--- src/rtl/mod_mult_if.sv ---
// mod_mult_if: start/end pulse handshake and operand bus for the modular multiplier
interface mod_mult_if #(
  parameter int WIDTH = 32,
  parameter int LEN_W = 8
);
  logic mm_start;
  logic [LEN_W-1:0] len;
  logic [WIDTH-1:0] a_in;
  logic [WIDTH-1:0] b_in;
  logic [WIDTH-1:0] modulus;
  logic mm_end;
  logic [WIDTH-1:0] mm_out;
  logic mm_err;
  modport master(output mm_start, len, a_in, b_in, modulus, input mm_end, mm_out, mm_err);
  modport slave(input mm_start, len, a_in, b_in, modulus, output mm_end, mm_out, mm_err);
endinterface

--- src/rtl/mod_mult.sv ---
// mod_mult: MSB-first interleaved shift-add (a*b) mod n; define MM_ERR_CHECK_EN for operand range checking
module mod_mult #(
  parameter int WIDTH = 32,
  parameter int LEN_W = 8
) (
  input logic clk,
  input logic rst,
  mod_mult_if.slave bus
);
  localparam logic [1:0] IDLE = 2'd0;
  localparam logic [1:0] ITER = 2'd1;
  localparam logic [1:0] DONE = 2'd2;
  localparam int CW = $clog2(WIDTH + 1);
  localparam int WL = LEN_W > CW ? LEN_W : CW;
  logic [1:0] state;
  logic [CW-1:0] cnt;
  logic [WIDTH-1:0] a_r, b_r, n_r, bsh;
  logic [WIDTH:0] r, nx, d, ds, s, t;
  logic [WL-1:0] len_x, len_c;
  assign len_x = WL'(bus.len);
  assign len_c = len_x > WL'(WIDTH) ? WL'(WIDTH) : len_x;
  assign nx = {1'b0, n_r};
  assign bsh = b_r >> cnt;
  assign d = r << 1;
  assign ds = d >= nx ? d - nx : d;
  assign s = bsh[0] ? ds + {1'b0, a_r} : ds;
  assign t = s >= nx ? s - nx : s;
`ifdef MM_ERR_CHECK_EN
  logic bad, err_r;
  assign bad = bus.modulus == '0 || bus.a_in >= bus.modulus || bus.b_in >= bus.modulus;
  // error flag latched at start, published with the completion pulse
  always_ff @(posedge clk)
    if (rst) begin
      err_r <= 1'b0;
      bus.mm_err <= 1'b0;
    end else begin
      if (state == IDLE && bus.mm_start) err_r <= bad;
      if (state == DONE) bus.mm_err <= err_r;
    end
`else
  logic bad;
  assign bad = 1'b0;
  assign bus.mm_err = 1'b0;
`endif
  // control FSM and accumulator; a rejected operation leaves R at 0 so mm_out reads 0
  always_ff @(posedge clk)
    if (rst) begin
      state <= IDLE;
      r <= '0;
      cnt <= '0;
      a_r <= '0;
      b_r <= '0;
      n_r <= '0;
      bus.mm_end <= 1'b0;
      bus.mm_out <= '0;
    end else begin
      bus.mm_end <= 1'b0;
      case (state)
        IDLE:
          if (bus.mm_start) begin
            a_r <= bus.a_in;
            b_r <= bus.b_in;
            n_r <= bus.modulus;
            r <= '0;
            cnt <= len_c == '0 ? '0 : CW'(len_c - WL'(1));
            state <= (len_c == '0 || bad) ? DONE : ITER;
          end
        ITER: begin
          r <= t;
          cnt <= cnt - CW'(1);
          state <= cnt == '0 ? DONE : ITER;
        end
        default: begin
          bus.mm_end <= 1'b1;
          bus.mm_out <= r[WIDTH-1:0];
          state <= IDLE;
        end
      endcase
    end
endmodule

--- src/flat_wrapper.sv ---
// flat-port wrapper written by rule: the top's interface ports become plain ports
module mod_mult_flat 
#(
  parameter int WIDTH = 32,
  parameter int LEN_W = 8
)
  (clk, rst, bus_mm_start, bus_len, bus_a_in, bus_b_in, bus_modulus, bus_mm_end, bus_mm_out, bus_mm_err);
  mod_mult_if #(.WIDTH(WIDTH), .LEN_W(LEN_W)) bus_i ();
  input logic clk;
  input logic rst;
  input wire logic [$bits(bus_i.mm_start)-1:0] bus_mm_start;
  input wire logic [$bits(bus_i.len)-1:0] bus_len;
  input wire logic [$bits(bus_i.a_in)-1:0] bus_a_in;
  input wire logic [$bits(bus_i.b_in)-1:0] bus_b_in;
  input wire logic [$bits(bus_i.modulus)-1:0] bus_modulus;
  output wire logic [$bits(bus_i.mm_end)-1:0] bus_mm_end;
  output wire logic [$bits(bus_i.mm_out)-1:0] bus_mm_out;
  output wire logic [$bits(bus_i.mm_err)-1:0] bus_mm_err;
  assign bus_i.mm_start = bus_mm_start;
  assign bus_i.len = bus_len;
  assign bus_i.a_in = bus_a_in;
  assign bus_i.b_in = bus_b_in;
  assign bus_i.modulus = bus_modulus;
  assign bus_mm_end = bus_i.mm_end;
  assign bus_mm_out = bus_i.mm_out;
  assign bus_mm_err = bus_i.mm_err;
  mod_mult #(.WIDTH(WIDTH), .LEN_W(LEN_W)) u_core (.clk(clk), .rst(rst), .bus(bus_i));
endmodule
--- config.mk ---
export PLATFORM = asap7
export DESIGN_NAME = mod_mult_flat
export DESIGN_NICKNAME = d
export VERILOG_FILES = /design/src/rtl/mod_mult_if.sv /design/src/rtl/mod_mult.sv /design/src/flat_wrapper.sv
export SDC_FILE = /design/constraint.sdc
export NUM_CORES = 1
export LEC_CHECK = 0
export BUFFER_PORTS_ARGS = -buffer_cell BUFx2_ASAP7_75t_R
export CAP_MARGIN = 15
export CORE_MARGIN = 1
export CORE_UTILIZATION = 65
export CORNER = WC
export DETAILED_ROUTE_END_ITERATION = 10
export PLACE_DENSITY = 0.93
export SKIP_CTS_REPAIR_TIMING = 1
export SYNTH_ARGS = -nofsm -noshare
export SYNTH_HDL_FRONTEND = slang
export SYNTH_SLANG_ARGS = --single-unit
--- constraint.sdc ---
# times in ps, capacitances in fF
create_clock -name clk -period 3490 [get_ports clk]
set_input_delay 0 -clock clk [delete_from_list [all_inputs] [get_ports clk]]
set_output_delay 0 -clock clk [all_outputs]
set_load 5 [all_outputs]
==> results of run 1 <==
## flip-flops by register name (all words and copies together) (netlist names)
signal             cells
u_core.b_r            32
u_core.a_r            32
u_core.r              32
u_core.bus.mm_end      1
u_core.bus.mm_out     32
u_core.n_r            32
u_core.state           2
u_core.cnt             6
## placed cells by master, fill, tap and decap left out, drive strengths merged, types with 40 or more instances in the layout
| master | netlist | layout |
|---|---|---|
| INV | 184 | 188 |
| OAI21 | 40 | 40 |
| OR3 | 111 | 111 |
| AND4 | 46 | 46 |
| OA211 | 204 | 204 |
| DFFHQN | 169 | 169 |
| AND3 | 92 | 92 |
| XNOR2 | 134 | 134 |
| NOR2 | 47 | 47 |
| NAND2 | 220 | 220 |
| AND2 | 129 | 129 |
| OR2 | 133 | 133 |
| OA21 | 93 | 93 |
| AO21 | 132 | 132 |
| AOI21 | 50 | 50 |
| MAJ | 56 | 56 |
| BUF | 293 | 575 |
| OR4 | 64 | 64 |
## worst reg2reg max path: cells and delay by family (launching register included)
kind | cells | stage delay, ps
AOI/OAI and AO/OA | 11 | 662
and+or+nand+nor | 9 | 609
buffers and inverters | 4 | 254
adders and majority gates | 4 | 220
DFF | 1 | 140
xor gates and xnor gates | 1 | 73
## worst min path at each step
stage,from,endpoint,cells past startpoint
2_1_floorplan,rst,u_core.r[8]$_SDFFE_PP0P_,2
3_3_place_gp,bus_b_in[21],u_core.b_r[21]$_SDFFE_PP0P_,2
3_5_place_dp,bus_a_in[11],u_core.a_r[11]$_SDFFE_PP0P_,2
4_1_cts,bus_modulus[7],u_core.n_r[7]$_SDFFE_PP0P_,2
5_1_grt,bus_a_in[7],u_core.a_r[7]$_SDFFE_PP0P_,5
6_report,bus_a_in[7],u_core.a_r[7]$_SDFFE_PP0P_,5
## through the flow
| stage | hold WS, ps | std cells | setup slack, ps |
|---|---|---|---|
| after floorplan | 41.2 | 2520 | 1715 |
| after global placement | 55.8 | 2536 | 1623 |
| after detailed placement | 56.0 | 2536 | 1598 |
| after CTS | -94.0 | 2568 | 1589 |
| after global routing | 3.11 | 2967 | 1478 |
| final | 4.14 | 2967 | 1509 |
## kinds of logic (layout without fill, tap and decap cells)
kind of cell / Yosys count / after routing / synth area share (%)
AND/OR/NAND/NOR: 910 / 910 / 28.9
AO/OA/AOI/OAI: 754 / 754 / 33.1
buffers and inverters: 477 / 768 / 10.2
flip-flops: 169 / 169 / 16.8
XOR/XNOR: 148 / 148 / 8.11
adder cells (fa/ha/maj): 61 / 61 / 2.85
other: 1 / 1 / 0.0149
## routing by layer
layer | vias up | wire length [um] | global-route usage [%]
M7 | - | 23 | 0
M4 | 503 | 1530 | 4.91
M6 | 15 | 13 | 0
M5 | 24 | 442 | 4.47
M3 | 3318 | 4440 | 33.5
M2 | 14100 | 2410 | 35.2
M1 | 9499 | - | -
## cell type report
cell class,count,area share (%)
clock inverters,9,0.654
multi-input cells,1873,66.3
inverters,184,2.51
flip-flops and latches,169,15.3
repair buffers,552,12.5
clock buffers,23,1.36
tie cells,1,0.0135
well taps,156,1.41
==> results.json, run 1 <==
{
  "routed_via_density": 9.26,
  "critical_path.reg2reg.startpoint": "u_core.n_r[0]$_SDFFE_PP0P_",
  "layout-area-overhead-vs-synth_pct": 10.1,
  "dominantRegCellSynth": "DFFHQNx1",
  "grt_max_degree": 94,
  "worst_r2r_endpoint": "u_core.r[15]$_SDFFE_PP0P_",
  "worst_pin_slew_ps": 291,
  "floorplan.initialDensity_pct": 65.7,
  "ctsLongestPathBuffers": 2,
  "crit_cells": 29,
  "max_slew_margin_pct": 9.03,
  "clkSinkCount": 169,
  "synth.avg_cell_area_sq_um": 0.116,
  "placementRows": 78,
  "route.detailed.wl_per_inst_um": 2.99,
  "fraction_of_layout_cells_with_a_size_suffix_above_1_pct": 51.3,
  "run_status": "finished, final reports clean",
  "hpwl_um": 5600,
  "yosys_warnings": 1,
  "detail_route.iter0.violations": 933,
  "die_width_um": 23.3,
  "clockRootBuffer": "BUFx4",
  "route.vias.total": 27500,
  "register_clock_pin_slew_on_the_reported_worst_setup_and_hold_paths_ps": 29,
  "layout.area.seq_sq_um": 49.3,
  "worst_hold_path_type": "input pin to flop",
  "clock-skew-final_ps": 9.97,
  "numCtsBuffers": 17,
  "htree_num_levels": 4,
  "detailedRoute.firstPassIterationCount": 5,
  "fraction_of_registers_with_async_set_or_reset_after_synthesis_pct": 0,
  "remaining_drc_errors": 0,
  "routed_wirelength_um": 8860,
  "grt_pass1_vias": 21600,
  "worst-path-max-fanout": 24,
  "port-buffer-count": 139,
  "setup.worst_path.start": "u_core.n_r[0]$_SDFFE_PP0P_",
  "cp-endpoint": "u_core.r[15]$_SDFFE_PP0P_",
  "detailed_place.area_sq_um": 288,
  "netlist_area_sq_um": 294,
  "path_buf_inv": 4,
  "die-height_um": 23.3,
  "maxClockFrequency_mhz": 505,
  "number_of_nets_with_antenna_violations_after_routing": 0,
  "synth-seq-area-share_pct": 16.8,
  "finalHoldViolCount": 0,
  "grt_pass1_wl_um": 11200,
  "critPathMaxStageDelay_ps": 140,
  "critPathTopFamily": "compound AO/OA/AOI/OAI gates",
  "ys_types": 42,
  "finalSetupViolations": 0,
  "start_kind": "flop",
  "maxcap_viol_count": 0,
  "die_area_sq_um": 541,
  "worst_setup_path_end_kind": "flop",
  "synth.cells.most_frequent": "277 x BUFx2, 219 x NAND2x1, 204 x OA211x2",
  "nFillCells": 1701,
  "worst_setup_path_category": "flop to flop",
  "cp_data_required_time_ps": 3602,
  "synth.top_cells.by_area": "DFFHQNx1 17%, OA211x2 8.1%, XNOR2x2 7.1%",
  "crit_path_top_delay_cell": "DFFHQNx1",
  "post-route-period-util_pct": 56.8,
  "final_max_slew_viol_count": 0,
  "critical-path-top-cell-by-count": "OA31x2",
  "clock_insertion_delay_at_the_later_pin_of_the_skew_report_ps": 137,
  "period_minus_slack_ps": 1981,
  "post-synth-top-area-cell": "DFFHQNx1",
  "synth.most_common_cell": "BUFx2",
  "critical_path_arrival_ps": 2093,
  "final_util_pct": 72.3,
  "worst-r2r-cell-count": 29,
  "grt.overflow.total": 0,
  "antenna_cells_inserted": 0,
  "post_synth_inst_count": 2520,
  "yosys_register_bits": 169,
  "multiInputGateArea_sq_um": 214,
  "gp_routability_congestion": 0.653,
  "tns_ps": 0,
  "syn_nets": 2632,
  "post-synth-top-area-fraction_pct": 16.8,
  "core_region_area_sq_um": 447,
  "final_nets": 2910,
  "num_io_pins": 141,
  "grt_setup_unrepaired": "false",
  "post-route-cell-area_sq_um": 323,
  "slack_of_the_worst_reg_to_reg_path_ps": 1509,
  "track_usage_pct": 16.1,
  "cts_tree": "done"
}
Power of run 1 is not shown: default switching activity piles up to over one toggle a cycle in this logic, so the estimate is an artifact.
==> inputs of run 2 (changes only) <==
Settings changed: CORE_UTILIZATION 65 to 63, PLACE_DENSITY 0.93 to 0.91.
Clock period 3490 ps to 1830 ps, I/O delays scaled along.
==> results.json, run 2 (synthesis results as in run 1) <==
{
  "maxClockFrequency_mhz": 563,
  "max_slew_margin_pct": 11.1,
  "critPathTopFamily": "compound AO/OA/AOI/OAI gates",
  "track_usage_pct": 15.6,
  "grt_pass1_wl_um": 11200,
  "clock_insertion_delay_at_the_later_pin_of_the_skew_report_ps": 128,
  "tns_ps": 0,
  "die_area_sq_um": 556,
  "antenna_cells_inserted": 0,
  "port-buffer-count": 139,
  "core_region_area_sq_um": 460,
  "htree_num_levels": 4,
  "post-place-ws_ps": 97.7,
  "placementRows": 79,
  "routed_wirelength_um": 8160,
  "clockRootBuffer": "BUFx8",
  "floorplan.initialDensity_pct": 63.9,
  "m2Wirelength_um": 2450,
  "hpwl_um": 5630,
  "crit_path_top_delay_cell": "DFFHQNx1",
  "path_buf_inv": 3,
  "worst_pin_slew_ps": 285,
  "worst_hold_path_type": "input pin to flop",
  "maxcap_viol_count": 0,
  "detail_route.iter0.violations": 674,
  "critical_path.reg2reg.startpoint": "u_core.n_r[0]$_SDFFE_PP0P_",
  "routed_via_density": 9.04,
  "m3_wirelength_um": 4050,
  "finalHoldViolCount": 1,
  "ctsLongestPathBuffers": 2,
  "fraction_of_layout_cells_with_a_size_suffix_above_1_pct": 49.9,
  "start_kind": "flop",
  "worst_setup_path_category": "flop to flop",
  "final_max_slew_viol_count": 0,
  "clock-skew-final_ps": 16.5,
  "setup.worst_path.start": "u_core.n_r[0]$_SDFFE_PP0P_",
  "num_io_pins": 141,
  "critical_path_arrival_ps": 1878,
  "grt_setup_unrepaired": "false",
  "gp_routability_congestion": 0.656,
  "number_of_nets_with_antenna_violations_after_routing": 0,
  "layout-area-overhead-vs-synth_pct": 9.19,
  "clkSinkCount": 169,
  "route.vias.total": 26100,
  "die-height_um": 23.6,
  "layout.cells.most_common_list": "468 x BUFx2, 219 x NAND2x1, 204 x OA211x2",
  "grt_pass1_vias": 21600,
  "numCtsBuffers": 17,
  "cts_tree": "done",
  "detailroute.wirelength.m4_um": 1390,
  "period_minus_slack_ps": 1776,
  "worst_setup_path_end_kind": "flop",
  "commonest_non_fill_non_tap_cell_in_the_layout": "BUFx2",
  "grt_max_degree": 93,
  "run_status": "finished, violations left",
  "route.detailed.wl_per_inst_um": 2.82,
  "final_cell_count_no_fill": 2890,
  "detailedRoute.firstPassIterationCount": 5,
  "register_clock_pin_slew_on_the_reported_worst_setup_and_hold_paths_ps": 24,
  "slack_of_the_worst_reg_to_reg_path_ps": 54,
  "failing_checks": "hold timing",
  "post-route-period-util_pct": 97.1,
  "worst-path-max-fanout": 20,
  "finalHoldWorstSlack_ps": -0.118,
  "die_width_um": 23.6,
  "remaining_drc_errors": 0,
  "cp_data_required_time_ps": 1932,
  "timing.final.ws_setup_ps": 53.8,
  "hold_crit_start": "bus_modulus[26]",
  "final_nets": 2831,
  "critical-path-top-cell-by-count": "MAJx2",
  "numPlacedInstances": 2557,
  "critPathMaxStageDelay_ps": 131,
  "finalSetupViolations": 0,
  "grt.overflow.total": 0
}
[run 2: per-layer routing]
| metal | global-route usage [%] | vias to the layer above | share of wire, % |
|---|---|---|---|
| M5 | 3.62 | 16 | 3.1 |
| M3 | 31.7 | 2768 | 50 |
| M6 | 0 | 0 | 0.18 |
| M7 | 0 | - | 0 |
| M2 | 34.6 | 13700 | 30 |
| M4 | 5.76 | 329 | 17 |
| M1 | - | 9343 | - |
[run 2: worst paths after layout]
check / to / depth (start not counted)
worst max-delay path: u_core.r[24]$_SDFFE_PP0P_ / 31
worst min-delay path: u_core.n_r[26]$_SDFFE_PP0P_ / 5
worst max register to register: u_core.r[24]$_SDFFE_PP0P_ / 31
worst min register to register: u_core.cnt[2]$_SDFFE_PP0P_ / 1
[run 2: worst min-delay path: stages]
cell and delay (ps):
BUFx2 19, BUFx2 23, BUFx2 23, OA211x2 35
BUFx2 25
[run 2: area by class of cell]
class | count | area [sq um]
clock buffers | 20 | 6.25
clock inverters | 12 | 3.32
fillers | 1858 | 139
inverters | 184 | 8.11
multi-input cells | 1873 | 214
flip-flops and latches | 169 | 49.3
well taps | 158 | 4.61
tie cells | 1 | 0.0437
repair buffers | 473 | 34.6
[run 2: stage by stage]
stage	instance area, sq um	utilization [%]	hold WS [ps]
6_report	320	69.7	-0.118
5_1_grt	320	69.7	-1.47
4_1_cts	299	65.0	-80.0
3_5_place_dp	289	62.9	56.0
3_3_place_gp	289	62.9	55.7
2_1_floorplan	294	-	41.2
Power of run 2 is left out for the same reason.
==> inputs of run 3 (changes only) <==
Settings changed: GPL_TIMING_DRIVEN set to 0, SKIP_LAST_GASP set to 1, SLEW_MARGIN set to 15.
==> results.json, run 3 (synthesis results as in run 1) <==
{
  "run_status": "finished, violations left",
  "failing_checks": "hold timing, setup timing",
  "detailedRoute.firstPassIterationCount": 4,
  "port-buffer-count": 139,
  "critical_path_arrival_ps": 1943,
  "routed_wirelength_um": 9330,
  "period_minus_slack_ps": 1843,
  "critical-path-top-cell-by-count": "MAJx2",
  "hpwl_um": 6780,
  "path_buf_inv": 7,
  "num_io_pins": 141,
  "grt_max_degree": 20,
  "register_clock_pin_slew_on_the_reported_worst_setup_and_hold_paths_ps": 23,
  "clock-skew-final_ps": 15.5,
  "antenna_cells_inserted": 0,
  "worst_pin_slew_ps": 196,
  "m3_wirelength_um": 4510,
  "grt_pass1_vias": 23200,
  "m2Wirelength_um": 2530,
  "clkSinkCount": 169,
  "layout.cells.most_common_list": "656 x BUFx2, 219 x NAND2x1, 204 x OA211x2",
  "track_usage_pct": 18.0,
  "finalHoldViolCount": 1,
  "numPlacedInstances": 2817,
  "layout-area-overhead-vs-synth_pct": 14.5,
  "htree_num_levels": 4,
  "routed_via_density": 9.09,
  "clockRootBuffer": "BUFx8",
  "commonest_non_fill_non_tap_cell_in_the_layout": "BUFx2",
  "maxcap_viol_count": 0,
  "crit_path_top_delay_cell": "DFFHQNx1",
  "grt.overflow.total": 0,
  "cts_tree": "done",
  "timing.final.ws_setup_ps": -13.0,
  "number_of_nets_with_antenna_violations_after_routing": 0,
  "clock_insertion_delay_at_the_later_pin_of_the_skew_report_ps": 129,
  "start_kind": "flop",
  "placementRows": 79,
  "tns_ps": -16.3,
  "numCtsBuffers": 17,
  "worst-path-max-fanout": 19,
  "critPathTopFamily": "simple AND/OR/NAND/NOR gates",
  "final_nets": 3036,
  "die_width_um": 23.6,
  "fraction_of_layout_cells_with_a_size_suffix_above_1_pct": 53.8,
  "final_cell_count_no_fill": 3095,
  "ctsLongestPathBuffers": 2,
  "max_slew_margin_pct": 38.8,
  "grt_pass1_wl_um": 12500,
  "detailroute.wirelength.m4_um": 1710,
  "die_area_sq_um": 556,
  "cp_data_required_time_ps": 1930,
  "route.detailed.wl_per_inst_um": 3.01,
  "worst_setup_path_category": "flop to flop",
  "die-height_um": 23.6,
  "route.vias.total": 28100,
  "critPathMaxStageDelay_ps": 119,
  "worst_setup_path_end_kind": "flop",
  "post-route-period-util_pct": 101,
  "worst_hold_path_type": "input pin to flop",
  "detail_route.iter0.violations": 696,
  "grt_setup_unrepaired": "true",
  "maxClockFrequency_mhz": 543,
  "core_region_area_sq_um": 460,
  "floorplan.initialDensity_pct": 63.9,
  "gp_routability_congestion": 0.704,
  "finalSetupViolations": 3,
  "finalHoldWorstSlack_ps": -0.542,
  "remaining_drc_errors": 0,
  "final_max_slew_viol_count": 0
}
==> run 3: through the flow <==
step	cell area, sq um	worst slack (ps)	util, %
floorplan	294	54.8	-
global placement	308	-160	67.1
detailed placement	308	-181	67.1
CTS	317	-193	69.1
global route	336	-22.8	73.1
finish	336	-13.0	73.1
==> run 3: path summary, 6_finish.rpt <==
kind | start | endpoint | slack, ps | cells after the start
setup / recovery | u_core.r[1]$_SDFFE_PP0P_ | u_core.r[24]$_SDFFE_PP0P_ | -13 | 36
hold / removal | bus_modulus[8] | u_core.n_r[8]$_SDFFE_PP0P_ | -0.5 | 5
setup reg to reg | u_core.r[1]$_SDFFE_PP0P_ | u_core.r[24]$_SDFFE_PP0P_ | -13 | 36
hold reg to reg | u_core.cnt[2]$_SDFFE_PP0P_ | u_core.cnt[2]$_SDFFE_PP0P_ | 109 | 1
==> run 3: area by class of cell <==
type / instances / area [sq um]
Buffer: 292 / 22.1
Clock buffer: 18 / 5.42
Clock inverter: 14 / 3.79
Fill cell: 1833 / 124
Inverter: 184 / 8.19
Multi-Input combinational cell: 1873 / 214
Sequential cell: 169 / 49.3
Tap cell: 158 / 4.61
Tie cell: 1 / 0.0437
Timing Repair Buffer: 386 / 28.3
==> run 3: per-layer routing <==
metal	global-route usage (%)	part of all wire, %
M2	37.0	27
M3	37.4	48
M4	7.66	18
M5	5.23	5.6
M6	0	0.34
M7	0.341	0.25
==> run 3: worst min-delay path: cells and delay by family <==
family,cells,cell delay (ps)
AOI/OAI and AO/OA,1,35
buffers and inverters,4,89
Power of run 3 is left out for the same reason.
